The PDK used here is ASAP7 with modified .lib files: the timing, capacitance and power values were changed, while the .lef, .gds and wire RC files are unchanged. All results below are for the modified .lib, and differ from what the original PDK gives.

File: src/rtl/tile_blitter_pkg.sv
`default_nettype none
// ==================================================================
// game_params : shared tile/screen geometry, key bit, FSM states
// rev 1.0
// ==================================================================
package game_params;

  localparam int TILE_W    = 32;
  localparam int TILE_H    = 32;
  localparam int SCREEN_W  = 640;
  localparam int SCREEN_H  = 480;
  localparam int TILE_ID_W = 6;
  localparam int ROM_AW    = 16;
  localparam int KEY_BIT   = 15;
  localparam int DST_AW    = 19;

  typedef enum logic [1:0] {
    ST_IDLE   = 2'd0,
    ST_STREAM = 2'd1,
    ST_FLUSH  = 2'd2,
    ST_DONE   = 2'd3
  } blit_state_t;

  // Constant pitch multiply as a sum of shifted copies (640 -> y<<9 + y<<7).
  function automatic logic [DST_AW-1:0] pitch_mul(input logic [8:0] y, input int unsigned pitch);
    logic [DST_AW-1:0] acc;
    acc = '0;
    for (int i = 0; i < DST_AW; i++) begin
      if (pitch[i]) acc = acc + (DST_AW'(y) << i);
    end
    return acc;
  endfunction

endpackage
`default_nettype wire

File: src/rtl/tile_blitter_addr_gen.sv
`default_nettype none
// ==================================================================
// blit_addr_gen : tile row/col walker, frame-buffer address and clip
// rev 1.0
// ==================================================================
module blit_addr_gen #(
  parameter int TILE_W    = game_params::TILE_W,
  parameter int TILE_H    = game_params::TILE_H,
  parameter int SCREEN_W  = game_params::SCREEN_W,
  parameter int SCREEN_H  = game_params::SCREEN_H,
  parameter int TILE_ID_W = game_params::TILE_ID_W,
  parameter int ROM_AW    = game_params::ROM_AW
) (
  input  logic                 clk,
  input  logic                 rstn,
  input  logic                 load,
  input  logic                 step,
  input  logic [TILE_ID_W-1:0] tile_id,
  input  logic [9:0]           pos_x,
  input  logic [8:0]           pos_y,
  output logic [ROM_AW-1:0]    rom_addr,
  output logic [18:0]          pix_addr,
  output logic                 on_screen,
  output logic                 last_pix
);
  import game_params::*;

  localparam int CW = $clog2(TILE_W);
  localparam int RW = $clog2(TILE_H);

  logic [TILE_ID_W-1:0] tile_id_q, tile_id_d;
  logic [9:0]           pos_x_q, pos_x_d;
  logic [8:0]           pos_y_q, pos_y_d;
  logic [CW-1:0]        col_q, col_d;
  logic [RW-1:0]        row_q, row_d;
  logic [18:0]          row_base_q, row_base_d;
  logic                 col_wrap;

  assign col_wrap = (col_q == CW'(TILE_W - 1));

  always_comb begin
    tile_id_d  = tile_id_q;
    pos_x_d    = pos_x_q;
    pos_y_d    = pos_y_q;
    col_d      = col_q;
    row_d      = row_q;
    row_base_d = row_base_q;
    if (load) begin
      tile_id_d  = tile_id;
      pos_x_d    = pos_x;
      pos_y_d    = pos_y;
      col_d      = '0;
      row_d      = '0;
      row_base_d = pitch_mul(pos_y, SCREEN_W) + 19'(pos_x);
    end else if (step) begin
      col_d = col_q + CW'(1);
      if (col_wrap) begin
        row_d      = row_q + RW'(1);
        row_base_d = row_base_q + 19'(SCREEN_W);
      end
    end
  end

  always_ff @(posedge clk or negedge rstn) begin
    if (!rstn) begin
      tile_id_q  <= '0;
      pos_x_q    <= '0;
      pos_y_q    <= '0;
      col_q      <= '0;
      row_q      <= '0;
      row_base_q <= '0;
    end else begin
      tile_id_q  <= tile_id_d;
      pos_x_q    <= pos_x_d;
      pos_y_q    <= pos_y_d;
      col_q      <= col_d;
      row_q      <= row_d;
      row_base_q <= row_base_d;
    end
  end

  assign rom_addr = {tile_id_q, row_q, col_q};
  assign pix_addr = row_base_q + 19'(col_q);
  assign last_pix = col_wrap && (row_q == RW'(TILE_H - 1));

  // Widened sums so a tile hanging past the right/bottom edge never wraps back on-screen.
  assign on_screen = (({1'b0, pos_x_q} + 11'(col_q)) < 11'(SCREEN_W)) &&
                     (({1'b0, pos_y_q} + 10'(row_q)) < 10'(SCREEN_H));

endmodule
`default_nettype wire

File: src/rtl/tile_blitter.sv
`default_nettype none
// ==================================================================
// tile_blitter : copies one tile from tile ROM into the frame buffer
// rev 1.0
// ==================================================================
module tile_blitter #(
  parameter int TILE_W    = game_params::TILE_W,
  parameter int TILE_H    = game_params::TILE_H,
  parameter int SCREEN_W  = game_params::SCREEN_W,
  parameter int SCREEN_H  = game_params::SCREEN_H,
  parameter int TILE_ID_W = game_params::TILE_ID_W,
  parameter int ROM_AW    = game_params::ROM_AW
) (
  input  logic                 clk,
  input  logic                 rstn,
  input  logic                 start,
  input  logic [TILE_ID_W-1:0] tile_id,
  input  logic [9:0]           pos_x,
  input  logic [8:0]           pos_y,
  output logic                 busy,
  output logic                 done,
  output logic [ROM_AW-1:0]    rom_addr,
  input  logic [15:0]          rom_data,
  output logic [18:0]          dst_addr,
  output logic [15:0]          dst_data,
  output logic                 dst_wr
);
  import game_params::*;

  blit_state_t state_q, state_d;
  logic        accept, step, last_pix, on_screen;
  logic [18:0] pix_addr;
  logic        issued_q, issued_d;
  logic        on_screen_q, on_screen_d;
  logic [18:0] dst_addr_q, dst_addr_d;

  assign accept = (state_q == ST_IDLE) && start;
  assign step   = (state_q == ST_STREAM);

  blit_addr_gen #(
    .TILE_W    (TILE_W),
    .TILE_H    (TILE_H),
    .SCREEN_W  (SCREEN_W),
    .SCREEN_H  (SCREEN_H),
    .TILE_ID_W (TILE_ID_W),
    .ROM_AW    (ROM_AW)
  ) u_addr_gen (
    .clk       (clk),
    .rstn      (rstn),
    .load      (accept),
    .step      (step),
    .tile_id   (tile_id),
    .pos_x     (pos_x),
    .pos_y     (pos_y),
    .rom_addr  (rom_addr),
    .pix_addr  (pix_addr),
    .on_screen (on_screen),
    .last_pix  (last_pix)
  );

  always_comb begin
    state_d = state_q;
    case (state_q)
      ST_IDLE:   if (start) state_d = ST_STREAM;
      ST_STREAM: if (last_pix) state_d = ST_FLUSH;
      ST_FLUSH:  state_d = ST_DONE;
      ST_DONE:   state_d = ST_IDLE;
      default:   state_d = ST_IDLE;
    endcase
  end

  // Pixel attributes travel one stage so they line up with the ROM read latency.
  always_comb begin
    issued_d    = step;
    on_screen_d = on_screen;
    dst_addr_d  = pix_addr;
  end

  always_ff @(posedge clk or negedge rstn) begin
    if (!rstn) begin
      state_q     <= ST_IDLE;
      issued_q    <= 1'b0;
      on_screen_q <= 1'b0;
      dst_addr_q  <= '0;
    end else begin
      state_q     <= state_d;
      issued_q    <= issued_d;
      on_screen_q <= on_screen_d;
      dst_addr_q  <= dst_addr_d;
    end
  end

  assign busy     = step || (state_q == ST_FLUSH);
  assign done     = (state_q == ST_DONE);
  assign dst_wr   = issued_q && on_screen_q && !rom_data[KEY_BIT];
  assign dst_addr = dst_addr_q;
  assign dst_data = issued_q ? rom_data : 16'h0000;

endmodule
`default_nettype wire

File: config.mk
export PLATFORM = asap7
export DESIGN_NAME = tile_blitter
export DESIGN_NICKNAME = d
export VERILOG_FILES = /design/src/rtl/tile_blitter_pkg.sv /design/src/rtl/tile_blitter_addr_gen.sv /design/src/rtl/tile_blitter.sv
export SDC_FILE = /design/constraint.sdc
export NUM_CORES = 1
export LEC_CHECK = 0
export BUFFER_PORTS_ARGS = -buffer_cell BUFx4_ASAP7_75t_R
export CORE_UTILIZATION = 40
export CORNER = TC
export DETAILED_ROUTE_END_ITERATION = 16
export PLACE_DENSITY_LB_ADDON = 0.12
export SYNTH_ARGS = -nofsm -noshare
export SYNTH_HDL_FRONTEND = slang
export SYNTH_SLANG_ARGS = --single-unit
export TC_NLDM_LIB_FILES = /design/modified/asap7sc7p5t_AO_RVT_TT_nldm_211120.lib /design/modified/asap7sc7p5t_INVBUF_RVT_TT_nldm_220122.lib /design/modified/asap7sc7p5t_OA_RVT_TT_nldm_211120.lib /design/modified/asap7sc7p5t_SIMPLE_RVT_TT_nldm_211120.lib /design/modified/asap7sc7p5t_SEQ_RVT_TT_nldm_220123.lib
export TNS_END_PERCENT = 30
File: constraint.sdc
# times in ps, capacitances in fF
create_clock -name clk -period 687 [get_ports clk]
set_input_delay 103.05 -clock clk [delete_from_list [all_inputs] [get_ports clk]]
set_output_delay 103.05 -clock clk [all_outputs]
set_load 5 [all_outputs]
File: asap7_excerpts/config.mk
# Excerpt of asap7/config.mk
# The design's config.mk overrides what is set with ?=.
export DONT_USE_CELLS          = *x1p*_ASAP7* *xp*_ASAP7*
export DONT_USE_CELLS          += SDF* ICG*
export IO_PLACER_H             ?= M4
export IO_PLACER_V             ?= M5
export PLACE_DENSITY ?= 0.60
export MIN_ROUTING_LAYER       ?= M2
export MIN_CLK_ROUTING_LAYER   ?= M4
export MAX_ROUTING_LAYER       ?= M7
File: asap7_excerpts/tech.lef
# Excerpt of asap7/lef/asap7_tech_1x_201209.lef
LAYER M1
  TYPE ROUTING ;
  DIRECTION VERTICAL ;
  PITCH 0.036 ;
  WIDTH 0.018 ;
END M1
LAYER M2
  TYPE ROUTING ;
  DIRECTION HORIZONTAL ;
  WIDTH 0.018 ;
  PITCH 0.045 0.036 ;
END M2
LAYER M3
  TYPE ROUTING ;
  DIRECTION VERTICAL ;
  PITCH 0.036 ;
  WIDTH 0.018 ;
END M3
LAYER M4
  TYPE ROUTING ;
  DIRECTION HORIZONTAL ;
  PITCH 0.048 ;
  WIDTH 0.024 ;
END M4
LAYER M5
  TYPE ROUTING ;
  DIRECTION VERTICAL ;
  PITCH 0.048 ;
  WIDTH 0.024 ;
END M5
LAYER M6
  TYPE ROUTING ;
  DIRECTION HORIZONTAL ;
  PITCH 0.064 ;
  WIDTH 0.032 ;
END M6
LAYER M7
  TYPE ROUTING ;
  DIRECTION VERTICAL ;
  PITCH 0.064 ;
  WIDTH 0.032 ;
  TYPE ROUTING ;
  DIRECTION VERTICAL ;
END M7
# Excerpt of asap7/lef/asap7sc7p5t_28_R_1x_220121a.lef
SITE asap7sc7p5t
  CLASS CORE ;
  SIZE 0.054 BY 0.270 ;
END asap7sc7p5t
File: asap7_excerpts/setRC.tcl
# Excerpt of asap7/setRC.tcl
# Resistance in kohm and capacitance in fF, per um of wire. Final timing uses extracted values instead.
set_layer_rc -layer M2 -resistance 4.62311E-02 -capacitance 1.84542E-01
set_layer_rc -layer M3 -resistance 3.63251E-02 -capacitance 1.53955E-01
set_layer_rc -layer M4 -resistance 2.03083E-02 -capacitance 1.89434E-01
set_layer_rc -layer M5 -resistance 1.93005E-02 -capacitance 1.71593E-01
set_layer_rc -layer M6 -resistance 1.18619E-02 -capacitance 1.76146E-01
set_layer_rc -layer M7 -resistance 1.25311E-02 -capacitance 1.47030E-01
set_wire_rc -signal -resistance 3.23151E-02 -capacitance 1.73323E-01
set_wire_rc -clock -resistance 5.13971E-02 -capacitance 1.44549E-01
File: asap7_excerpts/modified/cells.lib
/* Modified .lib (not the original ASAP7 values) */
/* An excerpt, not the whole library; the values are the modified ones that the flow read. It holds,
   for a selection of cell families, the type with the most instances after synthesis of run 1. Some
   cells of the worst setup path after synthesis of run 1 are included. Some of that path's arcs
   have their delay table, with only the index points near the path's slews and loads. Where several
   tables fit an arc's edges, the slowest sets its delay; tables that set no delay on this path are
   left out. Further tables are examples, with their first few index points only. Units and nominal
   conditions, the same in each file, are given once. Other cells, attributes and tables are
   omitted. */
/* /design/modified/asap7sc7p5t_AO_RVT_TT_nldm_211120.lib (modified) */
library (asap7sc7p5t_AO_RVT_TT_nldm_211120) {
  delay_model : table_lookup;
  capacitive_load_unit (1,ff);
  leakage_power_unit : "1pW";
  time_unit : "1ps";
  voltage_unit : "1V";
  nom_voltage : 0.7;
  lu_table_template (delay_template_7x7_x1) {
    variable_1 : input_net_transition;
    variable_2 : total_output_net_capacitance;
  }
  power_lut_template (power_template_7x7_x1) {
    variable_1 : input_transition_time;
    variable_2 : total_output_net_capacitance;
  }
  cell (AO21x1_ASAP7_75t_R) {
    area : 0.08748;
    leakage_power () {
      value : 158.946;
    }
    pin (Y) {
      direction : output;
      function : "(A1 * A2) + (B)";
      timing () {
        related_pin : "A1";
        timing_sense : positive_unate;
        timing_type : combinational;
        cell_rise (delay_template_7x7_x1) {
          index_1 ("5, 10");
          index_2 ("0.72, 1.44");
          values ( \
            "11.7799, 14.092", \
            "12.5627, 14.8737" \
          );
        }
      }
      internal_power () {
        related_pin : "B";
        when : "(!A1 * !A2)";
        rise_power (power_template_7x7_x1) {
          index_1 ("5, 10");
          index_2 ("0.72, 1.44, 2.88");
          values ( \
            "0.165758, 0.172407, 0.17785", \
            "0.158936, 0.165209, 0.170852" \
          );
        }
      }
    }
    pin (A1) {
      direction : input;
      capacitance : 0.517103;
    }
    pin (A2) {
      direction : input;
      capacitance : 0.530119;
    }
    pin (B) {
      direction : input;
      capacitance : 0.530785;
    }
  }
}
/* /design/modified/asap7sc7p5t_INVBUF_RVT_TT_nldm_220122.lib (modified) */
library (asap7sc7p5t_INVBUF_RVT_TT_nldm_211120) {
  lu_table_template (delay_template_7x7_x1) {
    variable_1 : input_net_transition;
    variable_2 : total_output_net_capacitance;
  }
  cell (BUFx2_ASAP7_75t_R) {
    area : 0.0729;
    leakage_power () {
      value : 182.811;
    }
    pin (Y) {
      direction : output;
      function : "A";
      timing () {
        related_pin : "A";
        timing_sense : positive_unate;
        timing_type : combinational;
        cell_fall (delay_template_7x7_x1) {
          index_1 ("10, 20");
          index_2 ("2.88, 5.76");
          values ( \
            "14.8638, 18.2324", \
            "17.1642, 20.4899" \
          );
        }
      }
    }
    pin (A) {
      direction : input;
      capacitance : 0.534279;
    }
  }
  cell (INVx1_ASAP7_75t_R) {
    area : 0.04374;
    leakage_power () {
      value : 54.2283;
    }
    pin (Y) {
      direction : output;
      function : "!A";
      timing () {
        related_pin : "A";
        timing_sense : negative_unate;
        timing_type : combinational;
        cell_fall (delay_template_7x7_x1) {
          index_1 ("10, 20, 40, 80");
          index_2 ("0.72, 1.44, 2.88");
          values ( \
            "7.79015, 10.2612, 14.9852", \
            "10.2072, 13.508, 18.5857", \
            "13.4017, 18.0008, 24.829", \
            "17.5311, 23.9551, 33.5286" \
          );
        }
      }
    }
    pin (A) {
      direction : input;
      capacitance : 0.619928;
    }
  }
}
/* /design/modified/asap7sc7p5t_OA_RVT_TT_nldm_211120.lib (modified) */
library (asap7sc7p5t_OA_RVT_TT_nldm_211120) {
  lu_table_template (delay_template_7x7_x1) {
    variable_1 : input_net_transition;
    variable_2 : total_output_net_capacitance;
  }
  cell (OAI21x1_ASAP7_75t_R) {
    area : 0.11664;
    leakage_power () {
      value : 116.271;
    }
    pin (Y) {
      direction : output;
      function : "(!A1 * !A2) + (!B)";
      timing () {
        related_pin : "A1";
        timing_sense : negative_unate;
        timing_type : combinational;
        cell_rise (delay_template_7x7_x1) {
          index_1 ("5, 10, 20");
          index_2 ("0.72, 1.44");
          values ( \
            "9.60839, 12.2587", \
            "11.0192, 13.6961", \
            "13.9455, 16.7614" \
          );
        }
      }
    }
    pin (A1) {
      direction : input;
      capacitance : 0.990036;
    }
    pin (A2) {
      direction : input;
      capacitance : 0.847722;
    }
    pin (B) {
      direction : input;
      capacitance : 1.11311;
    }
  }
}
/* /design/modified/asap7sc7p5t_SIMPLE_RVT_TT_nldm_211120.lib (modified) */
library (asap7sc7p5t_SIMPLE_RVT_TT_nldm_211120) {
  lu_table_template (delay_template_7x7_x1) {
    variable_1 : input_net_transition;
    variable_2 : total_output_net_capacitance;
  }
  power_lut_template (power_template_7x7_x1) {
    variable_1 : input_transition_time;
    variable_2 : total_output_net_capacitance;
  }
  cell (AND2x2_ASAP7_75t_R) {
    area : 0.08748;
    leakage_power () {
      value : 194.722;
    }
    pin (Y) {
      direction : output;
      function : "(A * B)";
      timing () {
        related_pin : "A";
        timing_sense : positive_unate;
        timing_type : combinational;
        cell_rise (delay_template_7x7_x1) {
          index_1 ("5, 10, 20");
          index_2 ("1.44, 2.88, 5.76");
          values ( \
            "12.9503, 15.3383, 19.4872", \
            "13.7575, 16.1383, 20.3033", \
            "15.296, 17.6728, 21.8271" \
          );
        }
      }
    }
    pin (A) {
      direction : input;
      capacitance : 0.468826;
    }
    pin (B) {
      direction : input;
      capacitance : 0.510532;
    }
  }
  cell (MAJx2_ASAP7_75t_R) {
    area : 0.13122;
    leakage_power () {
      value : 277.264;
    }
    pin (Y) {
      direction : output;
      function : "(A * B) + (A * C) + (B * C)";
      timing () {
        related_pin : "C";
        timing_sense : positive_unate;
        timing_type : combinational;
        when : "(!A * B)";
        cell_fall (delay_template_7x7_x1) {
          index_1 ("5, 10, 20");
          index_2 ("1.44, 2.88, 5.76, 11.52");
          values ( \
            "21.14, 23.9101, 28.4767, 36.4311", \
            "22.4074, 25.1808, 29.7468, 37.7036", \
            "24.6528, 27.4269, 31.9924, 39.9503" \
          );
        }
      }
    }
    pin (A) {
      direction : input;
      capacitance : 0.717142;
    }
    pin (B) {
      direction : input;
      capacitance : 1.35325;
    }
    pin (C) {
      direction : input;
      capacitance : 1.15081;
    }
  }
  cell (NAND2x1_ASAP7_75t_R) {
    area : 0.08748;
    leakage_power () {
      value : 70.2513;
    }
    pin (Y) {
      direction : output;
      function : "(!A) + (!B)";
      timing () {
        related_pin : "A";
        timing_sense : negative_unate;
        timing_type : combinational;
        cell_rise (delay_template_7x7_x1) {
          index_1 ("5, 10");
          index_2 ("0.72, 1.44");
          values ( \
            "9.54693, 12.274", \
            "11.1251, 13.9417" \
          );
        }
      }
    }
    pin (A) {
      direction : input;
      capacitance : 0.910968;
    }
    pin (B) {
      direction : input;
      capacitance : 0.911105;
    }
  }
  cell (NOR2x1_ASAP7_75t_R) {
    area : 0.08748;
    leakage_power () {
      value : 63.1884;
    }
    pin (Y) {
      direction : output;
      function : "(!A * !B)";
      timing () {
        related_pin : "A";
        timing_sense : negative_unate;
        timing_type : combinational;
        cell_rise (delay_template_7x7_x1) {
          index_1 ("5, 10");
          index_2 ("0.72, 1.44");
          values ( \
            "6.2674, 8.16202", \
            "7.28277, 9.19235" \
          );
        }
      }
    }
    pin (A) {
      direction : input;
      capacitance : 1.1816;
    }
    pin (B) {
      direction : input;
      capacitance : 1.20027;
    }
  }
  cell (OR3x1_ASAP7_75t_R) {
    area : 0.08748;
    leakage_power () {
      value : 96.8108;
    }
    pin (Y) {
      direction : output;
      function : "(A) + (B) + (C)";
      timing () {
        related_pin : "C";
        timing_sense : positive_unate;
        timing_type : combinational;
        cell_fall (delay_template_7x7_x1) {
          index_1 ("20, 40");
          index_2 ("1.44, 2.88");
          values ( \
            "41.0101, 48.0023", \
            "45.4036, 52.4442" \
          );
        }
      }
    }
    pin (A) {
      direction : input;
      capacitance : 0.67432;
    }
    pin (B) {
      direction : input;
      capacitance : 0.630491;
    }
    pin (C) {
      direction : input;
      capacitance : 0.630817;
    }
  }
  cell (TIEHIx1_ASAP7_75t_R) {
    area : 0.04374;
    leakage_power () {
      value : 0.754076;
    }
    pin (H) {
      direction : output;
      function : "1";
    }
  }
  cell (XNOR2x2_ASAP7_75t_R) {
    area : 0.16038;
    leakage_power () {
      value : 241.268;
    }
    pin (Y) {
      direction : output;
      function : "(A * B) + (!A * !B)";
      internal_power () {
        related_pin : "B";
        when : "!A";
        rise_power (power_template_7x7_x1) {
          index_1 ("5, 10, 20");
          index_2 ("1.44, 2.88, 5.76");
          values ( \
            "0.803093, 0.815948, 0.828579", \
            "0.7966, 0.808922, 0.821091", \
            "0.787039, 0.799361, 0.812221" \
          );
        }
      }
    }
    pin (A) {
      direction : input;
      capacitance : 1.26445;
    }
    pin (B) {
      direction : input;
      capacitance : 1.22245;
    }
  }
  cell (XOR2x2_ASAP7_75t_R) {
    area : 0.16038;
    pin (Y) {
      direction : output;
      function : "(A * !B) + (!A * B)";
      timing () {
        related_pin : "B";
        timing_sense : negative_unate;
        timing_type : combinational;
        when : "A";
        cell_rise (delay_template_7x7_x1) {
          index_1 ("20, 40, 80");
          index_2 ("1.44, 2.88");
          values ( \
            "27.1724, 29.9012", \
            "31.4033, 34.1796", \
            "37.4412, 40.1685" \
          );
        }
      }
    }
    pin (A) {
      direction : input;
      capacitance : 1.19709;
    }
    pin (B) {
      direction : input;
      capacitance : 1.26364;
    }
  }
}
/* /design/modified/asap7sc7p5t_SEQ_RVT_TT_nldm_220123.lib (modified) */
library (asap7sc7p5t_SEQ_RVT_TT_nldm_220123) {
  lu_table_template (delay_template_7x7) {
    variable_1 : input_net_transition;
    variable_2 : total_output_net_capacitance;
  }
  power_lut_template (passive_power_template_7x1) {
    variable_1 : input_transition_time;
  }
  cell (DFFASRHQNx1_ASAP7_75t_R) {
    area : 0.37908;
    leakage_power () {
      value : 236.615;
    }
    pin (QN) {
      direction : output;
      function : "IQN";
      timing () {
        related_pin : "CLK";
        timing_sense : non_unate;
        timing_type : rising_edge;
        cell_fall (delay_template_7x7) {
          index_1 ("5, 10");
          index_2 ("0.72, 1.44");
          values ( \
            "36.6214, 40.6931", \
            "37.8195, 41.9005" \
          );
        }
      }
    }
    pin (CLK) {
      direction : input;
      capacitance : 0.41198;
      internal_power () {
        when : "(!D * !RESETN * !SETN * !QN)";
        rise_power (passive_power_template_7x1) {
          index_1 ("5, 10");
          values ( \
            "0.264344, 0.261467" \
          );
        }
      }
    }
    pin (D) {
      direction : input;
      capacitance : 0.499894;
    }
    pin (RESETN) {
      direction : input;
      capacitance : 0.658413;
    }
    pin (SETN) {
      direction : input;
      capacitance : 0.960711;
    }
    ff (IQN,IQNN) {
      clear : "!SETN";
      clocked_on : "CLK";
      next_state : "!D";
      preset : "!RESETN";
    }
  }
}
The following results are with the modified .lib, not the original.
# Word-level counts from Yosys, hierarchy flattened
# Index checks and enable logic that the tools add are counted.
# word_totals
register_bits,77
inputBits,44
output_inout_bits,54
elab_cells,51
# classes
add_sub_neg,8
magnitude_cmp,2
n_eq_ne,7
n_mux,12
n_reduce_logical,12
# ops
cell,n
$mux 19,3
$mux 5,5
$add 16x18->19,1
$add 19x10->19,1
$add 19x10->19 const B,1
$add 19x5->19,1
$mux 16,1
$add 10x5->11,1
$lt 11x10->1 const B,1
$add 5x1->5 const B,2
$add 9x5->10,1
$eq 5x5->1 const B,2
$lt 10x9->1 const B,1
$pmux 2 s4,1
$logic_and 1x1->1,5
$eq 2x2->1 const B,2
$mux 2,2
$ne 2x2->1 const B,2
$reduce_and 2->1,2
$reduce_bool 2->1,2
$eq 2x1->1 const B,1
$logic_not 2->1,1
$logic_not 1->1,1
$logic_or 1x1->1,1

# Depth between registers and ports, before layout
# Gate-level depths: netlist of run 1.
# logic_depth
ltp_word,4
ltp_mapped,12
ltp_nobuf,11

# By module
# Synthesis of run 1 repeated with hierarchy kept, for this count alone.
# hier_totals
hier_cells,494
area_unflattened_um2,70.305
# by_module_without_submodules
mod,instances,cells_each,area_each_um2,seq_area_each_um2
blit_addr_gen,1,420,57.941,20.470
tile_blitter,1,74,12.364,8.719

# Worst setup path after synthesis of run 1
# OpenSTA, ideal clock, no wires.
# synth_path
kind,flip-flop to flip-flop
from,reg u_addr_gen.col_q[0]
to,"reg dst_addr_q[18], in the netlist dst_addr[18]"
setup_ps,12.9
arrival_ps,434.4
required_time_ps,674.1
setup_slack_ps,239.7
path_stages_with_launch,13
path_buffers,1
synth_period_minus_slack_ps,447.3
path_cell_list,DFFASRHQNx1 -> BUFx2 -> OR2x2 -> FAx1 -> INVx1 -> FAx1 -> INVx3 -> MAJx2 -> MAJx2 -> OR5x2 -> OR5x1 -> OR3x1 -> XOR2x2
# synth_via
elab_chain_len,1
# synth_rtl
element,line_no,rtl
from (decl),tile_blitter_addr_gen.sv:34,"logic [CW-1:0] col_q, col_d;"
from (signal assigned),tile_blitter_addr_gen.sv:76,col_q <= col_d;
$add 19x5->19,tile_blitter_addr_gen.sv:83,assign pix_addr = row_base_q + 19'(col_q);
named net dst_addr_d[18],tile_blitter.sv:35,"logic [18:0] dst_addr_q, dst_addr_d;"
to (signal assigned),tile_blitter.sv:89,dst_addr_q <= dst_addr_d;
to (decl),tile_blitter.sv:35,
# The timed path passes the listed nets, and every way through them passes these cells.
# A chain may end at the register's enable or synchronous reset.

# Worst setup path in the final report of run 1
# Same ends and word-level chain as after synthesis.

# Cells and area after synthesis of run 1, for the excerpt's cell types
# synth_cell_usage
cell_type,n,area_um2
DFFASRHQNx1,77,29.189
INVx1,53,2.318
AO21x1,44,3.849
AND2x2,37,3.237
BUFx2,27,1.968
NAND2x1,26,2.274
OAI21x1,24,2.799
XNOR2x2,21,3.368
NOR2x1,20,1.750
OR3x1,20,1.750
XOR2x2,19,3.047
MAJx2,10,1.312
TIEHIx1,1,0.044
other types (22),84,9.856
total,463,66.762

# Slew, load and delay along the worst setup path after synthesis of run 1
# OpenSTA, ideal clock, no wires.
# synth_launch
kind,flip-flop to flip-flop
launch_clock_arrival_ps,0.0
# synth_arcs
cell_type,pins,edge_in_out,input_transition_ps,load_cap_fF,arc_delay_ps
DFFASRHQNx1,CLK to QN,rise to fall,0.0,0.53,34.4
BUFx2,A to Y,fall to fall,13.7,5.37,18.6
OR2x2,A to Y,fall to fall,14.3,1.79,31.4
FAx1,CI to CON,fall to rise,15.0,0.62,16.2
INVx1,A to Y,rise to fall,29.0,1.79,17.0
FAx1,CI to CON,fall to rise,18.9,1.77,24.4
INVx3,A to Y,rise to fall,41.5,2.94,15.0
MAJx2,C to Y,fall to fall,16.3,1.15,23.3
MAJx2,C to Y,fall to fall,9.1,3.27,25.6
OR5x2,D to Y,fall to fall,14.4,4.87,80.0
OR5x1,D to Y,fall to fall,38.8,3.19,75.8
OR3x1,C to Y,fall to fall,39.6,1.76,46.9
XOR2x2,B to Y,fall to rise,22.7,0.50,26.0
# synth_capture
arrival_ps,434.4
required_time_ps,674.1
setup_slack_ps,239.7

The following results are with the modified .lib, not the original.
==> flow_summary.toml, run 1 <==
[timing]
rsz0062_at_grt = "false"
finalCritPeriodShare_pct = 68.7
maxSlewViolCount = 0
setup_tns_ps = 0
fin_skew_ps = 3.36
holdWs_ps = 39.8
fmax_mhz = 2120
setup_viol = 0
tightest_slew_ps = 228
layout_min_cycle_time_ps = 472
max_slew_margin_pct = 28.8
hold_viol = 0

[clock_tree]
cts_tree = "built"
numCtsBuffers = 9
h-tree-depth = 3
clock_sinks = 77
cts_setup_buffers = 0
clk_path_buf_depth = 2
cts_resized = 0
cts_root_buf = "BUFx4"
clkLatencyLatePin_ps = 39
cts_hold_buffers = 0
clkTransAtPathRegs_ps = 15

[detailed_routing]
postRouteAntennaNets = 0
wl_per_cell_um = 1.74
routed_wl_mm = 1.26
dr.first_iter.drc_count = 107
dr.pass1.iters = 3
num_vias = 4475
post-route-drc-count = 0
vias_per_cell = 6.22

[power]
cellLeakagePower_nw = 64.1
finalPower_mw = 0.667
ir_drop_mv = 1.89
p_per_area_mw_per_mm2 = 8040

[critical_path]
critPathMaxStageDelay_ps = 82
cp_slowest_cell = "OR5x2"
crit_end = "dst_addr[18]$_DFF_PN0_"
r2r-end = "dst_addr[18]$_DFF_PN0_"
end_kind = "register"
worst_r2r_path_depth = 11
regToRegSetupSlack_ps = 215
critical_path_peak_fanout = 7
critical_path.startpoint_type = "register"
required_ps = 714
crit_chain = "OR2x2 -> FAx1 -> INVx1 -> FAx1 -> INVx3 -> MAJx2 -> MAJx2 -> OR5x2 -> OR5x1 -> OR3x1 -> XOR2x2"
critPathKind = "reg -> reg"
worstPathArrival_ps = 499
crit_path_start = "u_addr_gen.col_q[0]$_DFFE_PN0P_"
timing.rr.start = "u_addr_gen.col_q[0]$_DFFE_PN0P_"

[synth]
syn_area_um2 = 66.8
syn_inst = 463
ys_types = 35
synth_seq_cells = 77
synth_area_per_cell_um2 = 0.144
seq_area_frac_synth_pct = 43.7
yosysWarnings = 1

[final_layout]
fin_util_pct = 50.8
nNetsFinal = 671
num_antenna_cells = 0
drive_gt1_share_pct = 38.2
design_area_um2 = 82.9
area.growth.synth_to_final_pct = 24.2

[die]
core_area_um2 = 163
start_util_pct = 40.9
fp.dieH_um = 14.9
rows = 47
die-area_um2 = 223
ios = 98
chipWidth_um = 14.9

[hold_path]
min_path_type = "reg -> reg"

[job]
cap_violations = 0

[outcome]
status = "complete, no violations"

[grt]
track_usage_pct = 7.07
gr-total-overflow = 0
grt_pass1_wl_mm = 2.07
grt_max_degree = 78
grt_pass1_vias = 4113

[placement]
place_hpwl_um = 964
post_dp_cell_area_um2 = 80.8
gp_congestion = 0.514
io_buffer_count = 97
sequential cells by signal, summed over array words and instances (netlist names):
register and cells:
dst_addr 19, issued_q 1, on_screen_q 1, state_q 2
u_addr_gen.col_q 5, u_addr_gen.pos_x_q 10, u_addr_gen.pos_y_q 9, u_addr_gen.row_base_q 19
u_addr_gen.row_q 5, u_addr_gen.tile_id_q 6
layer usage:
metal / GRT usage (%) / vias to the layer above / routed length [um]
M1: - / 1746 / -
M2: 18.1 / 2466 / 547
M3: 12.3 / 214 / 560
M4: 2.26 / 49 / 108
M5: 2.37 / 0 / 38
M6: 0 / 0 / 0
M7: 0 / - / 0
Yosys cell counts (all sizes together):
cell type | instances | share of area, %
XNOR2 | 21 | 5.0
OAI22 | 1 | 0.22
AOI21 | 5 | 0.87
INV | 54 | 3.6
OA21 | 15 | 2.3
OAI21 | 24 | 4.2
OR2 | 9 | 1.2
AND5 | 2 | 0.35
AO221 | 1 | 0.22
OR4 | 4 | 0.61
AND2 | 37 | 4.8
AOI211 | 2 | 0.52
BUF | 28 | 3.2
AND4 | 2 | 0.31
OA222 | 1 | 0.26
AO211 | 1 | 0.35
XOR2 | 19 | 4.6
NAND2 | 26 | 3.4
DFFASRHQN | 77 | 44
AO31 | 1 | 0.35
MAJ | 10 | 2.0
AND3 | 15 | 2.0
FA | 6 | 1.8
OR3 | 20 | 2.6
OR5 | 5 | 0.90
NOR2 | 20 | 2.6
OA33 | 1 | 0.22
OA211 | 7 | 1.2
AO22 | 3 | 0.59
TIEHI | 1 | 0.066
AO32 | 1 | 0.17
AO21 | 44 | 5.8
cells by family after synthesis:
group / count (synthesis) / share of synthesized area, %
AND/OR/NAND/NOR: 140 / 18.8
AO/OA/AOI/OAI: 107 / 17.3
buffers and inverters: 82 / 6.75
flip-flops: 77 / 43.7
XOR/XNOR: 40 / 9.61
adder cells (fa/ha/maj): 16 / 3.80
other: 1 / 0.0655
layout make-up:
class	count	area [um2]
fill	889	80.2
multi-input combinational	303	33.0
sequential	77	29.2
timing repair buffer	99	10.1
tie	77	3.37
tap	94	2.74
inverter	54	2.39
clock buffer	15	2.06
clock inverter	1	0.0729
placed cells by master (no fill, tap or decap), types with 4 or more instances in the layout:
cell         netlist  layout
AND2x2            37      37
AND3x1            15      15
AO21x1            44      44
AOI21x1            5       5
BUFx4              0     106
DFFASRHQNx1       77      77
FAx1               6       6
INVx1             53      53
MAJx2             10      10
NAND2x1           26      26
NOR2x1            20      20
OA211x2            7       7
OA21x2            15      15
OAI21x1           24      24
OR2x2              9       9
OR3x1             20      20
OR4x1              4       4
OR5x1              4       4
TIEHIx1            1      77
XNOR2x2           21      21
XOR2x2            19      19
worst max-delay path, delay by kind of cell, from the launching register on:
family                   cells  cell delay, ps
XOR/XNOR                     1              26
adder cells (fa/ha/maj)      4              92
buffers and inverters        2              33
flip-flops                   1              59
AND/OR/NAND/NOR              4             247
through the flow:
step	instances	setup WS, ps
finish	720	215
global route	720	203
CTS	720	214
detailed placement	704	217
global placement	704	219
floorplan	539	240
worst min path at each step:
stage	from	to	slack (ps)	depth (start not counted)
global route	u_addr_gen.pos_x_q[5]$_DFFE_PN0P_	u_addr_gen.pos_x_q[5]$_DFFE_PN0P_	41	1
CTS	u_addr_gen.pos_x_q[5]$_DFFE_PN0P_	u_addr_gen.pos_x_q[5]$_DFFE_PN0P_	40	1
floorplan	u_addr_gen.pos_x_q[0]$_DFFE_PN0P_	u_addr_gen.pos_x_q[0]$_DFFE_PN0P_	37	1
finish	u_addr_gen.pos_x_q[5]$_DFFE_PN0P_	u_addr_gen.pos_x_q[5]$_DFFE_PN0P_	40	1
global placement	u_addr_gen.pos_x_q[5]$_DFFE_PN0P_	u_addr_gen.pos_x_q[5]$_DFFE_PN0P_	40	1
detailed placement	u_addr_gen.pos_x_q[0]$_DFFE_PN0P_	u_addr_gen.pos_x_q[0]$_DFFE_PN0P_	39	1
where the power goes:
| part | switching [mW] | internal, mW |
|---|---|---|
| Clock | 0.0415 | 0.0812 |
| Combinational | 0.123 | 0.188 |
| Sequential | 0.0475 | 0.185 |
| Total | 0.212 | 0.454 |
Note: power is estimated with default switching activity, not from simulation.
==> run 2, diff against run 1 <==
clock period = 430 ps   (was 687 ps; I/O delays follow)
The following results are with the modified .lib, not the original.
==> flow_summary.toml, run 2 (synthesized netlist as in run 1, its figures left out) <==
[outcome]
status = "complete, no violations"

[power]
p_per_area_mw_per_mm2 = 12400
cellLeakagePower_nw = 64.3
ir_drop_mv = 3.38

[critical_path]
worst_r2r_path_depth = 11
r2r-end = "dst_addr[18]$_DFF_PN0_"
critical_path_peak_fanout = 4
end_kind = "register"
critical_path.startpoint_type = "register"
timing.rr.start = "u_addr_gen.row_base_q[0]$_DFFE_PN0P_"
critPathKind = "reg -> reg"
worstPathArrival_ps = 438
crit_path_start = "u_addr_gen.row_base_q[0]$_DFFE_PN0P_"
regToRegSetupSlack_ps = 19
required_ps = 457

[hold_path]
min_to = "u_addr_gen.pos_x_q[0]$_DFFE_PN0P_"
worstHoldStart = "u_addr_gen.pos_x_q[0]$_DFFE_PN0P_"
hold_depth = 1
min_path_type = "reg -> reg"

[clock_tree]
cts_root_buf = "BUFx4"
cts_setup_buffers = 0
clock_sinks = 77
numCtsBuffers = 9
cts_hold_buffers = 0
clkLatencyLatePin_ps = 39
clk_path_buf_depth = 2
cts_tree = "built"
cts_resized = 0
clkTransAtPathRegs_ps = 15
h-tree-depth = 3

[die]
rows = 47
fp.dieH_um = 14.9
start_util_pct = 40.9
core_area_um2 = 163
ios = 98
chipWidth_um = 14.9
die-area_um2 = 223

[grt]
grt_max_degree = 78
grt_pass1_wl_mm = 2.09
grt_pass1_vias = 4316
gr-total-overflow = 0
track_usage_pct = 7.24

[final_layout]
stdcell_count = 724
drive_gt1_share_pct = 38.6
final_cell_mix = "BUFx4, DFFASRHQNx1, TIEHIx1"
layout_commonest_cell = "BUFx4"
seq_area_um2 = 29.2
multi_input_area_um2 = 33.0
num_antenna_cells = 0
area.growth.synth_to_final_pct = 24.2
nNetsFinal = 676
fillers = 893

[timing]
finalCritPeriodShare_pct = 95.6
setup_viol = 0
rsz0062_at_grt = "false"
fin_skew_ps = 2.69
layout_min_cycle_time_ps = 411
setup_ws_ps = 18.9
fmax_mhz = 2430
maxSlewViolCount = 0
max_slew_margin_pct = 37.1
setup_tns_ps = 0
hold_viol = 0
tightest_slew_ps = 201

[detailed_routing]
dr.first_iter.drc_count = 111
wl_per_cell_um = 1.76
num_vias = 4635
postRouteAntennaNets = 0
vias_per_cell = 6.40
dr.pass1.iters = 2
post-route-drc-count = 0
routed_wl_mm = 1.28

[job]
cap_violations = 0

[placement]
dp_cells = 709
place_hpwl_um = 975
io_buffer_count = 97
gp_congestion = 0.508
post-place-ws_ps = 19.3
## run 2: worst max-delay path: stages (launching register included)
cell         delay [ps]
DFFASRHQNx1          50
OR2x2                36
FAx1                 17
INVx1                18
FAx1                 26
INVx3                16
MAJx2                23
MAJx2                25
OR5x2                59
OR5x1                58
OR3x1                43
XOR2x2               26
## run 2: final cells by class
cell class,instances,area share (%)
clock buffers,12,1.65
inverters,54,2.88
multi-input cells,303,39.8
tie cells,77,4.06
clock inverters,3,0.281
flip-flops and latches,77,35.2
repair buffers,104,12.8
well taps,94,3.31
## run 2: where the power goes
group	leakage [nW]	switching, mW	total [mW]	internal (mW)
Sequential	10.8	0.0721	0.367	0.295
Combinational	51.0	0.201	0.507	0.306
Clock	2.53	0.0672	0.153	0.0856
## run 2: worst max path at each step
stage	to	slack, ps	cells after the start
CTS	dst_addr[18]$_DFF_PN0_	16	11
global placement	dst_addr[18]$_DFF_PN0_	21	11
detailed placement	dst_addr[18]$_DFF_PN0_	19	11
finish	dst_addr[18]$_DFF_PN0_	19	11
global route	dst_addr[18]$_DFF_PN0_	7	11
floorplan	dst_addr[18]$_DFF_PN0_	-1	12
## run 2: routing by layer
layer | up-vias | GRT usage, % | routed length (um)
M5 | 0 | 2.78 | 48
M4 | 51 | 2.21 | 119
M1 | 1756 | - | -
M3 | 288 | 13.0 | 581
M6 | 0 | 0 | 0
M7 | - | 0 | 0
M2 | 2540 | 17.8 | 527
## run 2: per-stage QoR
stage	hold slack [ps]	total power [mW]	cell area, um2	utilization, %
final	38.8	1.03	82.9	50.8
after global routing	40.8	1.06	82.9	50.8
after floorplan	37.4	0.750	70.1	-
after CTS	39.2	1.03	82.9	50.8
after global placement	38.7	0.878	81.3	49.8
after detailed placement	39.5	0.881	81.3	49.8
==> run 3, diff against run 2 <==
BUFFER_PORTS_ARGS = -buffer_cell BUFx2_ASAP7_75t_R   (was -buffer_cell BUFx4_ASAP7_75t_R)
CORE_ASPECT_RATIO = 1.4   (was default)
HOLD_SLACK_MARGIN = 10.0   (was default)
The following results are with the modified .lib, not the original.
==> flow_summary.toml, run 3 (synthesized netlist as in run 1, its figures left out) <==
[critical_path]
critPathKind = "reg -> reg"
critical_path_peak_fanout = 4
required_ps = 455
worstPathArrival_ps = 431
critical_path.startpoint_type = "register"
end_kind = "register"
regToRegSetupSlack_ps = 24

[power]
seqPwrFrac_pct = 36.7
ir_drop_mv = 5.67
sw_frac_of_total_pct = 33.6
p_per_area_mw_per_mm2 = 12400
power.internal_mw = 0.663
cellLeakagePower_nw = 57.2
switchingPower_mw = 0.335
clock_power_share_pct = 16.4
finalPower_mw = 0.998
combPwrFrac_pct = 46.9

[placement]
place_hpwl_um = 967
dp_cells = 728
io_buffer_count = 97
post-place-ws_ps = 25.3
gp_congestion = 0.544

[grt]
grt_max_degree = 78
track_usage_pct = 6.95
grt_pass1_vias = 4428
grt_pass1_wl_mm = 2.06
gr-total-overflow = 0

[die]
ios = 98
chipWidth_um = 12.9
die-area_um2 = 223
rows = 56
core_area_um2 = 164
fp.dieH_um = 17.3
start_util_pct = 40.7

[timing]
fin_skew_ps = 2.85
setup_ws_ps = 24.3
layout_min_cycle_time_ps = 406
finalCritPeriodShare_pct = 94.4
tightest_slew_ps = 205
rsz0062_at_grt = "false"
max_slew_margin_pct = 35.9
maxSlewViolCount = 0
hold_viol = 0
fmax_mhz = 2460
setup_viol = 0

[detailed_routing]
vias_per_cell = 6.04
routed_wl_mm = 1.24
wl_m2_um = 467
num_vias = 4479
wl_per_cell_um = 1.68
postRouteAntennaNets = 0
wl_m4_um = 97
post-route-drc-count = 0
wl_m3_um = 636
dr.first_iter.drc_count = 143
dr.pass1.iters = 3

[final_layout]
layout_commonest_cell = "BUFx2"
num_antenna_cells = 0
area.growth.synth_to_final_pct = 20.9
drive_gt1_share_pct = 38.6
nNetsFinal = 677
fin_util_pct = 49.2
stdcell_count = 742
final_cell_mix = "BUFx2, DFFASRHQNx1, TIEHIx1"

[outcome]
status = "complete, no violations"

[clock_tree]
cts_hold_buffers = 0
cts_setup_buffers = 0
clkLatencyLatePin_ps = 38
h-tree-depth = 3
cts_root_buf = "BUFx4"
clkTransAtPathRegs_ps = 15
numCtsBuffers = 9
cts_resized = 0
clk_path_buf_depth = 2
cts_tree = "built"
clock_sinks = 77

[hold_path]
min_path_type = "reg -> reg"

[job]
cap_violations = 0
## run 3: cell types whose count changed in the layout (fill, tap and decap cells not counted)
cell	change
BUFx3	+2
BUFx4	-97
BUFx2	+98
INVx4	-1
BUFx10	+2
BUFx6f	-1
INVx3	-2
BUFx8	-1
## run 3: critical path: stages (launching register included)
cell and delay (ps):
DFFASRHQNx1 43, OR2x2 33, FAx1 17, INVx1 18
FAx1 26, INVx3 16, MAJx2 23, MAJx2 25
OR5x2 62, OR5x1 59, OR3x1 43, XOR2x2 26
## run 3: layout make-up
type / instances / area, um2
tie cells: 77 / 3.37
clock buffers: 14 / 1.68
fillers: 896 / 83.4
inverters: 54 / 2.39
well taps: 112 / 3.27
flip-flops and latches: 77 / 29.2
multi-input cells: 303 / 33.0
repair buffers: 105 / 7.77
## run 3: power by group through the flow
stage,Sequential (mW),Combinational (mW),Clock (mW)
2_1_floorplan,0.353,0.397,0
3_3_place_gp,0.369,0.468,0
3_5_place_dp,0.371,0.470,0
4_1_cts,0.367,0.471,0.167
5_1_grt,0.372,0.487,0.173
6_report,0.366,0.468,0.164
## run 3: per-stage QoR
step                hold slack (ps)  cell area, um2  setup TNS, ps
finish                         39.3            80.7              0
global route                   38.9            80.7              0
CTS                            39.5            80.7              0
detailed placement             39.8            79.0              0
global placement               39.1            79.0              0
floorplan                      37.4            70.1          -1.11
## run 3: final timing paths
path,from,endpoint,depth (start not counted)
worst max-delay path,u_addr_gen.col_q[0]$_DFFE_PN0P_,dst_addr[18]$_DFF_PN0_,11
worst min-delay path,u_addr_gen.pos_x_q[0]$_DFFE_PN0P_,u_addr_gen.pos_x_q[0]$_DFFE_PN0P_,1
worst max register to register,u_addr_gen.col_q[0]$_DFFE_PN0P_,dst_addr[18]$_DFF_PN0_,11
worst min register to register,u_addr_gen.pos_x_q[0]$_DFFE_PN0P_,u_addr_gen.pos_x_q[0]$_DFFE_PN0P_,1
max in group asynchronous,rstn,u_addr_gen.row_base_q[13]$_DFFE_PN0P_,1
min in group asynchronous,rstn,dst_addr[0]$_DFF_PN0_,1
## run 3: layer usage
layer	GRT usage [%]	vias to the layer above	part of all wire, %
M1	-	1757	-
M2	15.3	2475	38
M3	14.7	200	51
M4	1.74	47	7.8
M5	2.07	0	3.2
M6	0	0	0
M7	0	-	0
